===== src/rtl/ram_arbiter.sv =====
// ram_arbiter: round-robin arbiter sharing one single-port RAM between a CPU and a host.
//   clock, reset             : single clock, synchronous active-high reset
//   cpu_req/we/addr/wdata    : CPU access request; we/addr/wdata sampled at grant
//   cpu_ack, cpu_rdata       : one-cycle completion pulse, read data valid with ack
//   host_*                   : same as cpu_* for the loader/debug host
//   ram_cs/we/addr/wdata     : RAM command, active for exactly one cycle per access
//   ram_rdata                : RAM read data, captured at the end of a read access
//   owner                    : 01 cpu, 10 host while the RAM is being accessed, else 00
module ram_arbiter #(
    parameter int ADDR_W = 12,
    parameter int DATA_W = 4
) (
    input  logic              clock,
    input  logic              reset,
    input  logic              cpu_req,
    input  logic              cpu_we,
    input  logic [ADDR_W-1:0] cpu_addr,
    input  logic [DATA_W-1:0] cpu_wdata,
    output logic              cpu_ack,
    output logic [DATA_W-1:0] cpu_rdata,
    input  logic              host_req,
    input  logic              host_we,
    input  logic [ADDR_W-1:0] host_addr,
    input  logic [DATA_W-1:0] host_wdata,
    output logic              host_ack,
    output logic [DATA_W-1:0] host_rdata,
    output logic              ram_cs,
    output logic              ram_we,
    output logic [ADDR_W-1:0] ram_addr,
    output logic [DATA_W-1:0] ram_wdata,
    input  logic [DATA_W-1:0] ram_rdata,
    output logic [1:0]        owner
);
    typedef enum logic [1:0] {IDLE, ACC, DONE} state_t;
    state_t state_q, state_d;
    // Updated at every grant, so during ACC/DONE it also names the current winner.
    logic last_host_q, last_host_d;
    logic ram_cs_q, ram_cs_d, ram_we_q, ram_we_d;
    logic [ADDR_W-1:0] ram_addr_q, ram_addr_d;
    logic [DATA_W-1:0] ram_wdata_q, ram_wdata_d;
    logic cpu_ack_q, cpu_ack_d, host_ack_q, host_ack_d;
    logic [DATA_W-1:0] cpu_rdata_q, cpu_rdata_d, host_rdata_q, host_rdata_d;
    logic [1:0] owner_q, owner_d;
    logic grant, pick_host, in_acc;

    always_comb begin
        in_acc       = state_q == ACC;
        // A tie goes to whoever was not served last.
        pick_host    = host_req & (~cpu_req | ~last_host_q);
        grant        = (cpu_req | host_req) & ~in_acc;
        state_d      = grant ? ACC : (in_acc ? DONE : IDLE);
        last_host_d  = grant ? pick_host : last_host_q;
        ram_cs_d     = grant;
        ram_we_d     = grant & (pick_host ? host_we : cpu_we);
        ram_addr_d   = grant ? (pick_host ? host_addr : cpu_addr) : ram_addr_q;
        ram_wdata_d  = grant ? (pick_host ? host_wdata : cpu_wdata) : ram_wdata_q;
        owner_d      = grant ? (pick_host ? 2'b10 : 2'b01) : 2'b00;
        cpu_ack_d    = in_acc & ~last_host_q;
        host_ack_d   = in_acc & last_host_q;
        // Writes leave the previously returned read data in place.
        cpu_rdata_d  = (cpu_ack_d & ~ram_we_q) ? ram_rdata : cpu_rdata_q;
        host_rdata_d = (host_ack_d & ~ram_we_q) ? ram_rdata : host_rdata_q;
    end

    always_ff @(posedge clock) begin
        if (reset) begin
            state_q      <= IDLE;
            last_host_q  <= 1'b1;
            ram_cs_q     <= 1'b0;
            ram_we_q     <= 1'b0;
            ram_addr_q   <= '0;
            ram_wdata_q  <= '0;
            owner_q      <= 2'b00;
            cpu_ack_q    <= 1'b0;
            host_ack_q   <= 1'b0;
            cpu_rdata_q  <= '0;
            host_rdata_q <= '0;
        end else begin
            state_q      <= state_d;
            last_host_q  <= last_host_d;
            ram_cs_q     <= ram_cs_d;
            ram_we_q     <= ram_we_d;
            ram_addr_q   <= ram_addr_d;
            ram_wdata_q  <= ram_wdata_d;
            owner_q      <= owner_d;
            cpu_ack_q    <= cpu_ack_d;
            host_ack_q   <= host_ack_d;
            cpu_rdata_q  <= cpu_rdata_d;
            host_rdata_q <= host_rdata_d;
        end
    end

    assign ram_cs     = ram_cs_q;
    assign ram_we     = ram_we_q;
    assign ram_addr   = ram_addr_q;
    assign ram_wdata  = ram_wdata_q;
    assign owner      = owner_q;
    assign cpu_ack    = cpu_ack_q;
    assign host_ack   = host_ack_q;
    assign cpu_rdata  = cpu_rdata_q;
    assign host_rdata = host_rdata_q;
endmodule

===== config.mk =====
export PLATFORM = asap7
export DESIGN_NAME = ram_arbiter
export DESIGN_NICKNAME = d
export VERILOG_FILES = /design/src/rtl/ram_arbiter.sv
export SDC_FILE = /design/constraint.sdc
export NUM_CORES = 1
export LEC_CHECK = 0
export ABC_AREA = 1
export BUFFER_PORTS_ARGS = -buffer_cell BUFx2_ASAP7_75t_R
export CORE_MARGIN = 2
export CORE_UTILIZATION = 25
export CORNER = TC
export DETAILED_ROUTE_END_ITERATION = 7
export PLACE_DENSITY_LB_ADDON = 0.2
export SETUP_SLACK_MARGIN = 30.0
export SYNTH_ARGS = -nofsm -noshare
export SYNTH_HDL_FRONTEND = slang
export SYNTH_SLANG_ARGS = --single-unit

===== constraint.sdc =====
# times in ps, capacitances in fF
create_clock -name clock -period 300 [get_ports clock]
set_input_delay 0 -clock clock [delete_from_list [all_inputs] [get_ports clock]]
set_output_delay 0 -clock clock [all_outputs]
set_load 0.5 [all_outputs]

==> summary.txt, run 1 <==
Cells and area
  • Final core utilization: 0.374
  • Fraction of layout cells with a size suffix above 1: 0.448
  • Diode count: 0
  • Area Overhead vs Synth: 43.7%
  • Final nets: 401
  • Final Cell Area: 38.3 sq um
  • Layout Cells excl Fill: ~430
  • Most frequent cells in the layout: BUFx2 (142), INVx1 (52), NAND2x1 (42)
  • Commonest non-fill, non-tap cell in the layout: BUFx2
  • Fillers: 566

Power and ir drop
  • Pwr Total: ~300 uW
  • LEAKAGE: 0.0316 uW
  • PD cells: 7720 nW/um^2
  • Max VDD drop: around 2000 uV

STA
  • Final slew viol count: 0
  • Final min period: between 200 and 250 ps
  • Final hold vios: 0
  • Clock Skews: around 3.6 ps
  • Final setup vio count: 0
  • RSZ-0062 raised after global routing: false
  • Sum Neg Setup Slack: 0 ps
  • Slew Limit Headroom: 0.628
  • Fmax: around 4100 MHz
  • Measured slew at the worst slew-check pin: between 100 and 150 ps
  • Post-route clock period utilization: 0.809

Logic synthesis
  • Yosys warns: 1
  • Largest family of logic cells by synthesized area: simple AND/OR/NAND/NOR gates
  • Simple-Gate Fraction of Synth Area: 0.348
  • Sequential fraction of the synthesis area: 0.350
  • Seq cells post-synth: 32
  • Syn nets: approximately 260
  • Syn avg cell area: between 0.1 and 0.15 sq um
  • Xor/xnor share of the synthesized area: 0
  • Library cells used by synthesis: 16
  • Post-synthesis adder-cell area fraction: 0
  • Post-synthesis compound-gate area fraction: 0.163
  • Cell Area, Synth: ~27 sq um
  • Post-Synthesis Cells: 220

Clock network
  • PostCTS Resize Cnt: 0
  • Worst skew pair latency: about 50 ps
  • # H-tree levels: 2
  • Number of buffers created by CTS: 5
  • Clock slew at reported path FFs: around 27 ps
  • Root Buffer: BUFx2
  • Clk sink count: 32
  • Clock Path Buffers: 2
  • CTS tree: built

Routing
  • M4 WL post-DR: 66 um
  • Vias post-DR: between 2000 and 2500
  • First-pass DRT Iterations: 2
  • DRC errors left: 0
  • Wl on M2: about 240 um
  • Drt total wl: between 500 and 600 um
  • Initial DRC count: 27
  • Routed length on M3: about 260 um
  • Wire length per cell: between 1 and 1.5 um
  • Via density: 4.73
  • Final ANT Viol Nets: 0

Critical path
  • R2R Path Start: state_q[1]
  • FF-to-FF path depth: 5
  • Reg-to-Reg End: owner[1]
  • Worst EP required: roughly 340 ps
  • Reg2reg setup slack: ~57 ps
  • Worst Setup Start Kind: flop
  • Critical path peak fanout: 19
  • Crit Path Class: flop to flop
  • Critical path data arrival time: roughly 280 ps
  • Setup crit end kind: flop

Global route
  • Vias in the first global route: between 2000 and 2500
  • First-pass GRT wire length: ~1000 um
  • GRT Util Overall: 0.0373
  • Largest net degree at the start of global routing: 22
  • Gr ovfl total: 0

Placement
  • RePlAce Congestion: 0.515
  • Placed cell count: 360
  • Hpwl dp: between 400 and 500 um
  • Post-DP Area: approximately 33 sq um
  • PortBufs: between 70 and 80

Die
  • Die outline width: between 10 and 15 um
  • Initial Util: 0.260
  • Placement Rows: 37
  • Height of the die: ~14 um
  • Core area: around 100 sq um
  • Die footprint: ~210 sq um
  • IO Count: 72

Outcome
  • Status: completed

Min path
  • Hold Startpoint: cpu_addr[2]
  • Hold Crit Class: input port to flop
  • Worst Hold End: ram_addr[2]
  • Worst hold stages: 6

Run
  • # Max-Cap Violations: 0
-- through the flow --
step	worst slack (ps)	hold slack (ps)
after global placement	73.0	26.1
after detailed placement	70.5	26.3
after floorplan	83.6	2.56
final	57.3	3.47
after CTS	52.6	0.556
after global routing	41.6	0.0573
-- per-layer routing --
layer,GRT usage,vias up,share of wire
M2,0.0737,978,0.40
M3,0.0678,101,0.44
M6,0,0,0
M1,-,921,-
M7,0,-,0
M4,0.0252,40,0.11
M5,0.0176,0,0.055
-- worst max-delay path by stage --
stage          startpoint     endpoint  slack (ps)  cells after the start
3_3_place_gp   state_q[1]     owner[1]          73                      4
3_5_place_dp   state_q[1]     owner[1]          70                      4
5_1_grt            ram_we       ram_we          42                      2
6_report       state_q[1]     owner[1]          57                      5
2_1_floorplan  state_q[0]  ram_addr[2]          84                      6
4_1_cts            ram_we       ram_we          53                      2
-- critical path, cell delays in order, from the launching register on --
cell      delay [ps]
DFFHQNx1          64
INVx1             22
NOR2x2            24
NOR3x2            59
AND3x1            41
BUFx2             18
-- layout make-up --
cell class	count	area, sq um	area share
multi-input cells	126	13.6	0.356
inverters	53	2.36	0.0617
flip-flops and latches	32	9.33	0.244
well taps	74	2.16	0.0564
repair buffers	141	10.5	0.273
clock buffers	5	0.365	0.00952
-- cells in the mapped netlist --
| master | n | share of area |
|---|---|---|
| AOI21x1 | 10 | 0.044 |
| DFFHQNx1 | 32 | 0.35 |
| BUFx2 | 3 | 0.0082 |
| BUFx6f | 4 | 0.022 |
| NAND2x2 | 10 | 0.055 |
| NAND2x1 | 42 | 0.14 |
| NAND3x1 | 8 | 0.048 |
| NOR3x2 | 1 | 0.011 |
| AOI22x1 | 1 | 0.0055 |
| NOR2x2 | 2 | 0.011 |
| OAI21x1 | 26 | 0.11 |
| AND3x1 | 3 | 0.0099 |
| INVx4 | 1 | 0.0033 |
| INVx1 | 52 | 0.085 |
| BUFx12f | 2 | 0.020 |
| NOR2x1 | 23 | 0.076 |
-- registers in the layout, indices dropped and copies added (netlist names) --
signal and count:
host_ack 1, ram_wdata 4, host_rdata 4, cpu_rdata 4, last_host_q 1, state_q 2, ram_we 1, owner 2
ram_addr 12, cpu_ack 1
-- cell families after synthesis --
logic type / Yosys count
AO/OA/AOI/OAI: 37
buffers and inverters: 62
AND/OR/NAND/NOR: 89
flip-flops: 32
-- where the power goes --
part	total [uW]	switching (uW)	internal (uW)	leakage, uW
Clock	54.5	37.3	17.2	0.000341
Combinational	96.8	51.7	45.0	0.0241
Sequential	144	4.69	140	0.00718
-- what timing repair did --
action	4_1_cts	5_1_grt
hold buffers	66	0
setup buffers	0	0
hold endpoints to repair	28	0
(Power assumes the default switching activity.)
==> run 2, diff against run 1 <==
==> constraint.sdc (replaced) <==
# times in ps, capacitances in fF
create_clock -name clock -period 200 [get_ports clock]
set_input_delay 0 -clock clock [delete_from_list [all_inputs] [get_ports clock]]
set_output_delay 0 -clock clock [all_outputs]
set_load 0.5 [all_outputs]
==> run 2 against run 1 <==
  * Cell area increased by 15%
  * Total power increased by 82%
  * Setup slack got worse by 54 ps
  * Die area unchanged
  * Via count increased by 12%
  * Clock power increased to 2.6 times the previous value
  * Final cell count increased by 13%
  * Combinational power increased by 84%
  * Fmax increased by 24%
  * Routed wire length increased by 14%
==> summary.txt, run 2 (same netlist as run 1, synthesis figures left out) <==
Critical path
  • Crit Path Class: flop to flop
  • Cell Chain, Critical Path: INVx4 -> NAND2x2 -> AOI21x1 -> BUFx6f -> NAND2x1 -> OAI21x1
  • Worst Setup Start Kind: flop
  • Worst EP required: around 240 ps
  • Critical path peak fanout: 6
  • Crit-path max cell delay: approximately 75 ps
  • Setup crit end kind: flop
  • Critical path data arrival time: roughly 230 ps
  • Slowest stage cell, crit path: DFFHQNx1

Power and ir drop
  • Sequential share of power: 0.400
  • Net switching power: between 150 and 200 uW
  • Share of total power in combinational logic: 0.332
  • PD cells: approximately 12000 nW/um^2
  • Switching share of power: 0.304
  • Power Internal: ~370 uW
  • Max VDD drop: ~3100 uV
  • LEAKAGE: ~0.039 uW
  • Clock share of power: 0.268

Routing
  • Final ANT Viol Nets: 0
  • First-pass DRT Iterations: 3
  • Initial DRC count: 19
  • DRC errors left: 0
  • Wire length per cell: approximately 1.4 um
  • Drt total wl: roughly 700 um
  • Via density: about 4.7
  • Vias post-DR: around 2300

Clock network
  • Worst skew pair latency: around 52 ps
  • Clk sink count: 32
  • Clock Path Buffers: 2
  • Clock slew at reported path FFs: between 30 and 40 ps
  • # H-tree levels: 2
  • Root Buffer: BUFx2
  • CTS tree: built
  • Number of buffers created by CTS: 5

STA
  • Clock Skews: ~5.6 ps
  • Post-route clock period utilization: 0.981
  • RSZ-0062 raised after global routing: true
  • PnR worst setup slack: roughly 3.7 ps
  • Final min period: 196 ps
  • Sum Neg Setup Slack: 0 ps
  • Slew Limit Headroom: 0.823
  • Measured slew at the worst slew-check pin: about 57 ps
  • Final hold vios: 0
  • Final setup vio count: 0
  • Final slew viol count: 0
  • Fmax: around 5100 MHz

Cells and area
  • Final nets: 452
  • Diode count: 0
  • Commonest non-fill, non-tap cell in the layout: BUFx2
  • Max FFs per register: 12
  • Most frequent cells in the layout: BUFx2 (168), INVx1 (51), NAND2x1 (35)
  • Area Overhead vs Synth: 65.9%
  • Final core utilization: 0.431
  • Fillers: approximately 580
  • Fraction of layout cells with a size suffix above 1: 0.557

Die
  • Die footprint: approximately 210 sq um
  • Core area: between 100 and 150 sq um
  • Die outline width: 14.3 um
  • Initial Util: 0.260
  • Height of the die: 14.3 um
  • Placement Rows: 37
  • IO Count: just over 70

Placement
  • RePlAce Congestion: ~0.53
  • Pre-CTS setup slack: roughly 5.6 ps
  • Hpwl dp: 515 um
  • PortBufs: 71

Global route
  • Vias in the first global route: 2360
  • Gr ovfl total: 0
  • First-pass GRT wire length: 1090 um
  • GRT Util Overall: 0.0405
  • Largest net degree at the start of global routing: 15

Run
  • # Max-Cap Violations: 0

Outcome
  • Status: completed

Min path
  • Hold Crit Class: input port to flop
[run 2: cell types whose count changed in the layout (fill, tap and decap cells not counted), sizes merged]
cell,previous run,this run
BUF,146,200
[run 2: power by group through the flow]
stage	combinational, uW	sequential [uW]	clock, uW
floorplan	91.8	222	0
global route	189	215	151
detailed placement	133	223	0
CTS	167	215	146
global placement	133	223	0
finish	178	215	144
[run 2: what timing repair did]
item,in CTS,in global routing
hold buffers,93,0
cloned,0,3
setup buffers,3,9
hold endpoints to repair,29,0
pin swaps,0,14
resized for setup,4,17
setup endpoints to repair,29,32
[run 2: through the flow]
step | cell area, sq um | hold WS (ps) | instances | total power, uW
floorplan | 27.0 | 2.56 | 220 | 314
CTS | 42.6 | 0.0814 | 473 | 528
global route | 44.2 | 0.254 | 485 | 556
global placement | 34.5 | 24.5 | 369 | 356
finish | 44.2 | 1.87 | 485 | 536
detailed placement | 34.5 | 24.7 | 369 | 356
[run 2: critical path, delay by kind of cell, from the launching register on]
family / cells / cell delay [ps]
buffers and inverters: 2 / 46
AND/OR/NAND/NOR: 2 / 25
flip-flops: 1 / 75
AO/OA/AOI/OAI: 2 / 34
[run 2: path summary, 6_finish.rpt]
| kind | end | startpoint | depth (start not counted) | slack, ps |
|---|---|---|---|---|
| setup reg to reg | ram_addr[11] | state_q[0] | 6 | 4 |
| hold reg to reg | host_rdata[0] | host_rdata[0] | 3 | 62 |
| hold / removal | ram_wdata[3] | cpu_wdata[3] | 6 | 2 |
| setup / recovery | ram_addr[11] | state_q[0] | 6 | 4 |
[run 2: layout make-up]
type / instances / area (sq um) / share of cell area
clock buffers: 8 / 0.889 / 0.0201
inverters: 53 / 2.38 / 0.0538
multi-input cells: 126 / 14.4 / 0.327
flip-flops and latches: 32 / 9.33 / 0.211
well taps: 74 / 2.16 / 0.0488
repair buffers: 192 / 15.0 / 0.339
[run 2: routing by layer]
| layer | routed length (um) | up-vias | GRT usage |
|---|---|---|---|
| M6 | 0 | 0 | 0 |
| M5 | 52 | 0 | 0.0242 |
| M1 | - | 1026 | - |
| M2 | 244 | 1111 | 0.0718 |
| M3 | 327 | 97 | 0.0824 |
| M4 | 57 | 46 | 0.0199 |
| M7 | 0 | - | 0 |
==> run 3, diff against run 2 <==
--- a/config.mk
+++ b/config.mk
@@ -10,6 +10,7 @@
 export CORE_MARGIN = 2
 export CORE_UTILIZATION = 25
 export CORNER = TC
+export CTS_BUF_LIST = BUFx16f_ASAP7_75t_R
 export DETAILED_ROUTE_END_ITERATION = 7
 export PLACE_DENSITY_LB_ADDON = 0.2
 export SETUP_SLACK_MARGIN = 30.0
==> constraint.sdc (replaced) <==
# times in ps, capacitances in fF
create_clock -name clock -period 200 [get_ports clock]
set_input_delay 0 -clock clock [delete_from_list [all_inputs] [get_ports clock]]
set_output_delay 0 -clock clock [all_outputs]
set_load 2 [all_outputs]
==> run 3 against run 2 <==
  * Count of clock-buffer cells in the layout down 3
  * Via count is 13% lower
  * Die area is the same
  * Utilization fell by 4.1 points
  * Sequential share of layout area rose by 2.2 points
  * Hold slack worse by 1.5 ps
  * Fmax up 3.4%
  * Largest cell class is now multi-input gates
==> summary.txt, run 3 (same netlist as run 1, synthesis figures left out) <==
Outcome
  • Status: completed

STA
  • Measured slew at the worst slew-check pin: between 50 and 60 ps
  • Post-route clock period utilization: 0.950
  • Sum Neg Setup Slack: 0 ps
  • Final hold vios: 0
  • Slew Limit Headroom: 0.826
  • PnR worst setup slack: slightly above 10 ps
  • Clock Skews: roughly 1.4 ps
  • RSZ-0062 raised after global routing: true
  • Final min period: ~190 ps
  • Final setup vio count: 0
  • Final slew viol count: 0
  • Fmax: 5270 MHz

Min path
  • Hold Startpoint: host_addr[5]
  • Hold Crit Class: input port to flop
  • Worst Hold End: ram_addr[5]
  • Worst hold stages: 4

Critical path
  • Reg2reg setup slack: about 10 ps
  • Critical path data arrival time: between 200 and 250 ps
  • Worst Setup SP: state_q[0]
  • R2R Path Start: state_q[0]
  • FF-to-FF path depth: 4
  • Worst Setup Start Kind: flop
  • Worst EP required: around 230 ps
  • Reg-to-Reg End: owner[1]
  • Crit Path Class: flop to flop
  • Critical path peak fanout: 5
  • Setup crit end kind: flop

Clock network
  • Clk sink count: 32
  • Clock Path Buffers: 2
  • CTS tree: built
  • # H-tree levels: 2
  • Worst skew pair latency: around 39 ps
  • Clock slew at reported path FFs: 10 ps
  • Root Buffer: BUFx16f
  • Number of buffers created by CTS: 5

Global route
  • GRT Util Overall: 0.0370
  • Largest net degree at the start of global routing: 15
  • First-pass GRT wire length: approximately 1000 um
  • Gr ovfl total: 0
  • Vias in the first global route: about 2000

Power and ir drop
  • Pwr Total: 642 uW
  • Max VDD drop: between 4000 and 5000 uV
  • LEAKAGE: 0.0351 uW
  • PD cells: between 15000 and 20000 nW/um^2

Cells and area
  • Max FFs per register: 12
  • Diode count: 0
  • Final nets: ~380
  • Area Overhead vs Synth: 50.0%
  • Fraction of layout cells with a size suffix above 1: 0.471
  • Most frequent cells in the layout: BUFx2 (100), INVx1 (51), NAND2x1 (34)
  • Commonest non-fill, non-tap cell in the layout: BUFx2

Placement
  • PortBufs: 71
  • Hpwl dp: between 500 and 600 um
  • Pre-CTS setup slack: ~5.6 ps
  • RePlAce Congestion: approximately 0.53

Die
  • Initial Util: 0.260
  • Placement Rows: 37
  • Core area: just over 100 sq um
  • Die outline width: 14.3 um
  • IO Count: about 70
  • Height of the die: roughly 14 um
  • Die footprint: 205 sq um

Routing
  • Final ANT Viol Nets: 0
  • Drt total wl: approximately 620 um
  • DRC errors left: 0
  • Wire length per cell: approximately 1.5 um
  • Initial DRC count: 27
  • First-pass DRT Iterations: 2
  • Vias post-DR: slightly below 2000
  • Via density: ~4.8

Run
  • # Max-Cap Violations: 0
-- run 3: changes by cell type in the layout (fill, tap and decap cells not counted), moves of 2 or more --
cell and delta:
BUFx2 -68, BUFx16f +5, BUFx3 -5, INVx2 +3
BUFx10 -2
-- run 3: per-stage QoR --
step / hold slack, ps / cell area [sq um] / instances / util
floorplan: 2.56 / 27.0 / 220 / -
global placement: 24.5 / 34.5 / 369 / 0.336
detailed placement: 24.7 / 34.5 / 369 / 0.336
CTS: 0.00102 / 38.9 / 410 / 0.380
global route: 0.657 / 40.0 / 416 / 0.390
finish: 0.386 / 40.0 / 416 / 0.390
-- run 3: layout make-up --
cell class	instances	area, sq um
fill	554	62.5
multi-input combinational	126	14.5
timing repair buffer	123	9.83
sequential	32	9.33
inverter	53	2.38
tap	74	2.16
clock buffer	5	1.60
clock inverter	3	0.175
-- run 3: metal layers --
layer  track usage  wire length (um)
M5          0.0198                39
M3          0.0722               294
M4          0.0178                49
M2          0.0716               240
M6               0                 0
M7               0                 0
-- run 3: worst max-delay path, cell delays in order, from the launching register on --
cell and delay, ps:
DFFHQNx1 68, NOR2x2 30, NOR3x2 23, BUFx3 30
AND3x1 26
-- run 3: worst max path at each step --
stage	end	slack (ps)	cells past startpoint
floorplan	ram_addr[2]	-20	6
global placement	ram_addr[4]	7	6
detailed placement	ram_addr[5]	6	6
CTS	ram_addr[5]	10	6
global route	ram_addr[3]	4	6
finish	owner[1]	10	4
-- run 3: what timing repair did --
| action | CTS | global route |
|---|---|---|
| pin swaps | 0 | 13 |
| endpoints found under the hold margin | 25 | 0 |
| gates resized for setup | 5 | 12 |
| setup endpoints to repair | 29 | 29 |
| gates cloned | 1 | 2 |
| hold buffers | 29 | 0 |
| setup buffers | 3 | 4 |
-- run 3: power by group --
group / switching, uW / internal (uW)
clock: 85.5 / 176
combinational: 92.0 / 69.8
sequential: 5.83 / 213
